## src/rtl/fast_corner_collector_if.sv

```systemverilog
// Record stream from the corner collector to memory/DMA.
// Master drives valid/data/last, slave drives ready.
interface fast_corner_collector_if;
  logic        valid;
  logic        ready;
  logic        last;
  logic [32:0] data;

  modport master (
    output valid,
    output data,
    output last,
    input  ready
  );

  modport slave (
    input  valid,
    input  data,
    input  last,
    output ready
  );
endinterface

```

## src/rtl/fast_corner_collector.sv

```systemverilog
// FAST corner collector: packs corners into a FWFT FIFO, closes each frame with a count marker.
// Optional macro FAST_COLLECT_SCORE_MIN_EN discards corners scoring below SCORE_MIN.
module fast_corner_collector #(
  parameter int         COL_NUM     = 640,
  parameter int         ROW_NUM     = 480,
  parameter int         FIFO_DEPTH  = 64,
  parameter int         MAX_CORNERS = 500,
  parameter logic [12:0] SCORE_MIN  = 13'd0
) (
  input  logic        clk,
  input  logic        rst,
  input  logic        ce,
  input  logic        iscorner,
  input  logic [9:0]  x_coord,
  input  logic [9:0]  y_coord,
  input  logic [12:0] score,
  fast_corner_collector_if.master m,
  output logic [15:0] drop_cnt,
  output logic        frame_done
);

  localparam int AW = $clog2(FIFO_DEPTH);
  localparam int CW = AW + 1;
  localparam logic [9:0]    X_END   = 10'(COL_NUM - 1);
  localparam logic [9:0]    Y_END   = 10'(ROW_NUM - 1);
  localparam logic [12:0]   MAX_C   = 13'(MAX_CORNERS);
  localparam logic [CW-1:0] DEPTH_C = CW'(FIFO_DEPTH);

  typedef enum logic {
    WAIT_SOF,
    COLLECT
  } state_t;

  state_t state, state_nx;

  logic [33:0]   mem [FIFO_DEPTH];
  logic [AW-1:0] wr_ptr, rd_ptr;
  logic [CW-1:0] count;
  logic [12:0]   frame_cnt;

  logic sof, eof, active, score_ok;
  logic cand, room, cap_ok, acc, drop, mark;
  logic wr, rd;
  logic [33:0] wdata;

`ifdef FAST_COLLECT_SCORE_MIN_EN
  assign score_ok = (score >= SCORE_MIN);
`else
  logic unused_score_min;
  assign unused_score_min = &{1'b0, SCORE_MIN};
  assign score_ok = 1'b1;
`endif

  assign sof = ce & (x_coord == 10'd0) & (y_coord == 10'd0);
  assign eof = ce & (x_coord == X_END) & (y_coord == Y_END);

  always_comb begin
    state_nx = state;
    active   = 1'b0;
    unique case (state)
      WAIT_SOF: begin
        if (sof) begin
          active   = 1'b1;
          state_nx = eof ? WAIT_SOF : COLLECT;
        end
      end
      COLLECT: begin
        active = ce;
        if (eof) state_nx = WAIT_SOF;
      end
    endcase
  end

  // one slot always stays free for the end-of-frame marker
  assign room   = (count <= DEPTH_C - CW'(2));
  assign cap_ok = (frame_cnt < MAX_C);
  assign cand   = active & iscorner & ~eof & score_ok;
  assign acc    = cand & room & cap_ok;
  assign drop   = cand & ~(room & cap_ok);

  assign rd   = m.valid & m.ready;
  assign mark = active & eof & ((count != DEPTH_C) | rd);
  assign wr   = acc | mark;

  assign wdata = mark ? {1'b1, 10'h3FF, 10'h3FF, frame_cnt}
                      : {1'b0, y_coord, x_coord, score};

  assign m.valid = (count != '0);
  assign m.data  = m.valid ? mem[rd_ptr][32:0] : '0;
  assign m.last  = m.valid & mem[rd_ptr][33];

  always_ff @(posedge clk) begin
    if (rst) state <= WAIT_SOF;
    else     state <= state_nx;
  end

  always_ff @(posedge clk) begin
    if (wr) mem[wr_ptr] <= wdata;
  end

  always_ff @(posedge clk) begin
    if (rst) begin
      wr_ptr     <= '0;
      rd_ptr     <= '0;
      count      <= '0;
      frame_cnt  <= '0;
      drop_cnt   <= '0;
      frame_done <= 1'b0;
    end else begin
      frame_done <= mark;
      if (wr) wr_ptr <= wr_ptr + AW'(1);
      if (rd) rd_ptr <= rd_ptr + AW'(1);
      unique case ({wr, rd})
        2'b10:   count <= count + CW'(1);
        2'b01:   count <= count - CW'(1);
        default: count <= count;
      endcase
      if (active & eof)  frame_cnt <= '0;
      else if (acc)      frame_cnt <= frame_cnt + 13'd1;
      if (drop && drop_cnt != 16'hFFFF)
        drop_cnt <= drop_cnt + 16'd1;
    end
  end

endmodule

```

## src/flat_wrapper.sv

```systemverilog
// flat-port wrapper written by rule: the top's interface ports become plain ports
module fast_corner_collector_flat 
#(
  parameter int         COL_NUM     = 640,
  parameter int         ROW_NUM     = 480,
  parameter int         FIFO_DEPTH  = 64,
  parameter int         MAX_CORNERS = 500,
  parameter logic [12:0] SCORE_MIN  = 13'd0
)
  (clk, rst, ce, iscorner, x_coord, y_coord, score, drop_cnt, frame_done, m_valid, m_data, m_last, m_ready);
  fast_corner_collector_if m_i ();
  input  logic clk;
  input  logic rst;
  input  logic ce;
  input  logic iscorner;
  input  logic [9:0] x_coord;
  input  logic [9:0] y_coord;
  input  logic [12:0] score;
  output logic [15:0] drop_cnt;
  output logic frame_done;
  output wire logic [$bits(m_i.valid)-1:0] m_valid;
  output wire logic [$bits(m_i.data)-1:0] m_data;
  output wire logic [$bits(m_i.last)-1:0] m_last;
  input wire logic [$bits(m_i.ready)-1:0] m_ready;
  assign m_valid = m_i.valid;
  assign m_data = m_i.data;
  assign m_last = m_i.last;
  assign m_i.ready = m_ready;
  fast_corner_collector #(.COL_NUM(COL_NUM), .ROW_NUM(ROW_NUM), .FIFO_DEPTH(FIFO_DEPTH), .MAX_CORNERS(MAX_CORNERS), .SCORE_MIN(SCORE_MIN)) u_core (.clk(clk), .rst(rst), .ce(ce), .iscorner(iscorner), .x_coord(x_coord), .y_coord(y_coord), .score(score), .m(m_i), .drop_cnt(drop_cnt), .frame_done(frame_done));
endmodule
```

## config.mk

```make
export PLATFORM = asap7
export DESIGN_NAME = fast_corner_collector_flat
export DESIGN_NICKNAME = d
export VERILOG_FILES = /design/src/rtl/fast_corner_collector_if.sv /design/src/rtl/fast_corner_collector.sv /design/src/flat_wrapper.sv
export SDC_FILE = /design/constraint.sdc
export NUM_CORES = 2
export LEC_CHECK = 0
export BUFFER_PORTS_ARGS = -buffer_cell BUFx3_ASAP7_75t_R
export CORE_MARGIN = 1
export CORE_UTILIZATION = 50
export CORNER = WC
export CTS_BUF_LIST = BUFx8_ASAP7_75t_R
export DETAILED_ROUTE_END_ITERATION = 10
export PLACE_DENSITY_LB_ADDON = 0.12
export SYNTH_ARGS = -nofsm -noshare
export SYNTH_HDL_FRONTEND = slang
export SYNTH_SLANG_ARGS = --single-unit
```

## constraint.sdc

```tcl
# times in ps, capacitances in fF
create_clock -name clk -period 1246 [get_ports clk]
set_input_delay 373.8 -clock clk [delete_from_list [all_inputs] [get_ports clk]]
set_output_delay 373.8 -clock clk [all_outputs]
set_load 0.5 [all_outputs]
```

* Yosys cells after proc, flatten, opt, wreduce, memory -nomap -nowiden
Memory sizes are Yosys's and may differ from the RTL's. A register that Yosys moved wholly into a read port is not among the register bits. Cells that the tools add are included.
Storage, ports and cells: flip-flop bits (word level) 50, RAM bits 2176, input port bits 38, output and inout bits 52, memories kept 1
Cells by class: add/subtract/negate cells 6, magnitude comparators 2, eq/ne operators 6, multiplexer cells 12, bitwise gates (word level) 19, reductions and logical operators 6
Memory list:
- u_core.mem | depth 64, width 34, read ports 1, clocked after memory_dff 1, wr ports 1, line fast_corner_collector.sv:36 | logic [33:0] mem [FIFO_DEPTH];
Operator list (number):
- $mux W34 | 1
- $mux W33 | 1
- $logic_not A10 Y1 | 2
- $add A16 B1 Y16 const B | 1
- $ne A16 B16 Y1 const B | 1
- $and A1 B1 Y1 | 14
- $pmux W7 S2 | 1
- $add A13 B1 Y13 const B | 1
- $lt A13 B9 Y1 const B | 1
- $add A6 B1 Y6 const B | 2
- $mux W6 | 2
- $eq A10 B10 Y1 const B | 1
- $eq A10 B9 Y1 const B | 1
- $add A7 B1 Y7 const B | 1
- $le A7 B6 Y1 const B | 1
- $ne A7 B7 Y1 const B | 1
- $reduce_bool A7 Y1 | 1
- $sub A7 B1 Y7 const B | 1
- $mux W1 | 5
- $pmux W1 S2 | 2
- $not A1 Y1 | 3
- $eq A2 B1 Y1 const B | 1
- $eq A2 B2 Y1 const B | 1
- $or A1 B1 Y1 | 2
- 3 further kinds | 3

* Depth between registers and ports, before layout
depth in word-level cells 12, depth in mapped cells 12, gate-level depth less buffers 10

* Least setup slack after synthesis
OpenSTA, ideal clock, no wires.
path kind input to register, start point in y_coord[8], end point reg u_core.count[6], setup time 28.7 ps, data arrival time 946.6 ps, required time 1217.3 ps, setup slack 270.8 ps, cell stages on the path 12, buffers on the path 2, path through OR4x1 > OR5x1 > OA31x2 > BUFx6f > BUFx3 > OR3x1 > AND2x2 > FAx1 > OR4x1 > OR5x1 > AND4x1 > AO21x1
Between the ends: longest elaborated chain between the ends 11, elaborated cells on any way between the ends 18, classes of those cells eq/ne (3); mux (3); bitwise (10); reduce/logical (2)
RTL lines:
- start, declared | line flat_wrapper.sv:17 | input logic [9:0] y_coord;
- $logic_not A10 Y1 | line fast_corner_collector.sv:54 | assign sof = ce & (x_coord == 10'd0) & (y_coord == 10'd0);
- $and A1 B1 Y1 | line fast_corner_collector.sv:54
- $mux W1 | line fast_corner_collector.sv:62 | if (sof) begin
- $pmux W1 S2 | line fast_corner_collector.sv:60 | unique case (state)
- $and A1 B1 Y1 (2 in a row) | line fast_corner_collector.sv:77 | assign cand = active & iscorner & ~eof & score_ok;
- $and A1 B1 Y1 (2 in a row) | line fast_corner_collector.sv:78 | assign acc = cand & room & cap_ok;
- $or A1 B1 Y1 * | line fast_corner_collector.sv:83 | assign wr = acc | mark;
- $eq A2 B1 Y1 or $eq A2 B2 Y1 (tied branches) | line fast_corner_collector.sv:113 | unique case ({wr, rd})
- $pmux W7 S2 or $reduce_bool A2 Y1 (tied branches)
- end signal, assigned | line fast_corner_collector.sv:114 | 2'b10: count <= count + CW'(1);
- end signal, assigned | line fast_corner_collector.sv:115 | 2'b01: count <= count - CW'(1);
- end signal, assigned | line fast_corner_collector.sv:116 | default: count <= count;
- end, declared | line fast_corner_collector.sv:38 | logic [CW-1:0] count;
Every way passes the cells marked *; elsewhere a longest branch is shown, timed or not. A chain may end at the register's enable or synchronous reset.

==> impl_metrics.env <==
export IMPL_synthToLayoutAreaGrowth_pct=3.02
export IMPL_drive_gt1_share_pct=37.4
export IMPL_syn_inst=12200
export IMPL_cts_root_buf="BUFx8"
export IMPL_ys_flop_type="DFFHQNx1"
export IMPL_vias=110000
export IMPL_grt_pass1_wl_mm=60.0
export IMPL_maxSlewViolCount=20
export IMPL_numPortBuffers=89
export IMPL_critical_path_cell_chain="BUFx6f -> BUFx12f -> BUFx12f -> OA211x2 -> OR3x1 -> AO33x2 -> OA21x2 -> OA21x2 -> BUFx3"
export IMPL_path_max_fanout=86
export IMPL_setup_slack_ps=6.58
export IMPL_synthArstFlopShare_pct=0
export IMPL_hpwl_mm=26.4
export IMPL_drtAntennaViolNets=0
export IMPL_synth_area_per_cell_um2=0.127
export IMPL_finalCriticalPeriod_ps=1239
export IMPL_required_ps=872
export IMPL_rows=205
export IMPL_p_leak_nw=22600
export IMPL_syn_num_nets=12200
export IMPL_fin_nets=11800
export IMPL_htree_num_levels=5
export IMPL_place_congestion=0.585
export IMPL_tightest_slew_ps=343
export IMPL_tritoncts="done"
export IMPL_synth_top_area_share_pct=42.2
export IMPL_dieWidth_um=57.6
export IMPL_wl_m3_mm=20.9
export IMPL_wl_mm=42.8
export IMPL_ys_types=37
export IMPL_synth_most_common_cell="NAND2x1"
export IMPL_path_buf_inv=4
export IMPL_clock_latency_ps=184
export IMPL_path_clk_slew_ps=23
export IMPL_cts_sinks=2232
export IMPL_numCtsBuffers=286
export IMPL_die_area_mm2=0.00331
export IMPL_synth_cell_area_mm2=0.00154
export IMPL_wl_m2_mm=16.1
export IMPL_start_util_pct=50.2
export IMPL_drt_initial_drc_count=2298
export IMPL_worstSetupPathType="reg -> out"
export IMPL_slowest_delay_ps=140
export IMPL_maxCapViolations=0
export IMPL_status="complete, but fails checks"
export IMPL_highest_layer="M6"
export IMPL_cp_top_family="compound AO/OA/AOI/OAI gates"
export IMPL_crit_path_end_kind="output pin"
export IMPL_yosys_warnings=1
export IMPL_power_density_mw_per_mm2=2450
export IMPL_grt_pass1_vias=92700
export IMPL_setup_viol=0
export IMPL_dpl_cell_count=12100
export IMPL_hold_path_class="reg -> reg"
export IMPL_cts_buffer_depth=4
export IMPL_synthTopCellsByArea="DFFHQNx1, NAND2x1, OA21x2"
export IMPL_chipHeight_um=57.6
export IMPL_synth_seq_area_share_pct=42.2
export IMPL_cpMaxStageDelayCell="DFFHQNx3"
export IMPL_synth_common_cells="NAND2x1, DFFHQNx1, OA21x2"
export IMPL_wl_per_cell_um=3.41
export IMPL_instances_no_fill=12600
export IMPL_drt_first_pass_iters=5
export IMPL_diodes=0
export IMPL_finClkSkew_ps=11.5
export IMPL_wl_m4_mm=4.86
export IMPL_synth_top_area_cell="DFFHQNx1"
export IMPL_fin_crit_sh_pct=99.5
export IMPL_pre_cts_ws_ps=143
export IMPL_postCtsHoldBufs=0
export IMPL_overflow=0
export IMPL_core_area_mm2=0.00307
export IMPL_grt_max_degree=89
export IMPL_hold_violations=0
export IMPL_critPathLaunchType="flop"
export IMPL_rsz0062_at_grt="true"
export IMPL_violations="max-slew violations"
export IMPL_r2r_slack_ps=415
export IMPL_peakVddDrop_mv=1.29
export IMPL_timing_fmax_mhz=807
export IMPL_routed_via_density=8.75
export IMPL_arrival_ps=866
export IMPL_max_slew_margin_rel_pct=-7.32
export IMPL_grt_use_total_pct=14.9
export IMPL_ios=90
export IMPL_ys_seq_elements=2232
export IMPL_drc_errors=0
-- cell usage in the layout, fill, tap and decap left out, drive strengths merged --
| cell type | count |
|---|---|
| AO21 | 218 |
| AO22 | 1 |
| OR5 | 19 |
| BUF | 906 |
| OAI22 | 5 |
| OAI21 | 23 |
| AND5 | 4 |
| AND3 | 101 |
| CKINVDC | 3 |
| OR2 | 75 |
| NAND3 | 5 |
| OA211 | 989 |
| OA21 | 2202 |
| OA31 | 1 |
| INV | 1089 |
| AO33 | 67 |
| FA | 1 |
| AOI211 | 6 |
| NOR3 | 3 |
| NOR2 | 45 |
| XNOR2 | 9 |
| OA33 | 44 |
| OR4 | 85 |
| AOI21 | 25 |
| AND2 | 110 |
| DFFHQN | 2232 |
| AO211 | 1 |
| XOR2 | 3 |
| AND4 | 16 |
| OR3 | 446 |
| NAND2 | 3201 |
| AO32 | 18 |
| OA221 | 6 |
-- cell families (layout without fill, tap and decap cells) --
kind of cell | count (synthesis) | count (layout) | share of synthesized area, %
AO/OA/AOI/OAI | 3606 | 3606 | 25.1
XOR/XNOR | 12 | 12 | 0.128
adder cells (fa/ha/maj) | 1 | 1 | 0.0132
buffers and inverters | 2194 | 1998 | 9.17
flip-flops | 2232 | 2232 | 42.2
AND/OR/NAND/NOR | 4110 | 4110 | 23.5
-- worst reg2reg max path, delay by kind of cell, from the launching register on --
kind            cells  stage delay (ps)
simple gates        4              293
buf+inv             2              247
compound gates      2              150
flops               1              116
-- stage by stage --
stage          area, µm²  power, mW  util, %  hold WS, ps  TNS (ps)
2_1_floorplan       1540       2.39        -         80.7         0
3_3_place_gp        1520       2.55     49.3         83.6         0
3_5_place_dp        1520       2.55     49.3         84.3         0
4_1_cts             1590       3.88     51.6         85.5         0
5_1_grt             1590       3.99     51.8         88.6     -39.9
6_report            1590       3.90     51.8         85.8         0
-- registers in the layout (all words and copies together) (netlist names), named ones only --
name and count:
u_core.state 1, u_core.count 7, u_core.rd_ptr 6, u_core.frame_done 1, u_core.wr_ptr 6, u_core.drop_cnt 16
u_core.frame_cnt 13, u_core.mem 2176
-- path summary, 6_finish.rpt --
path | to | cells after the start | startpoint
worst max-delay path | m_data[3] | 9 | flop
worst max register to register | u_core.mem[23][7] | 8 | u_core.count[2]
worst min-delay path | u_core.state | 1 | u_core.state
worst min register to register | u_core.state | 1 | u_core.state
-- area by class of cell --
type	count	area, µm²
Clock inverter	136	7.83
Timing Repair Buffer	559	59.0
Sequential cell	2232	651
Clock buffer	347	60.7
Multi-Input combinational cell	7729	752
Inverter	956	42.1
Tap cell	617	18.0
Fill cell	15700	1480
-- layer usage --
metal,vias to the layer above,global-route usage (%)
M7,-,0
M6,0,0
M5,6,2.44
M4,729,3.68
M3,7173,31.0
M2,62600,35.6
M1,39500,-
-- repair_timing --
item,CTS,global route
setup buffers,3,13
gates resized for setup,20,39
pin swaps,1,8
gates cloned,0,4
endpoints found under the setup margin,26,27
-- power breakdown --
| part | total (mW) | internal (mW) | switching (mW) |
|---|---|---|---|
| clock | 1.37 | 0.755 | 0.613 |
| sequential | 1.69 | 1.68 | 0.00683 |
| combinational | 0.842 | 0.339 | 0.489 |
Note: power is estimated with default switching activity, not from simulation.
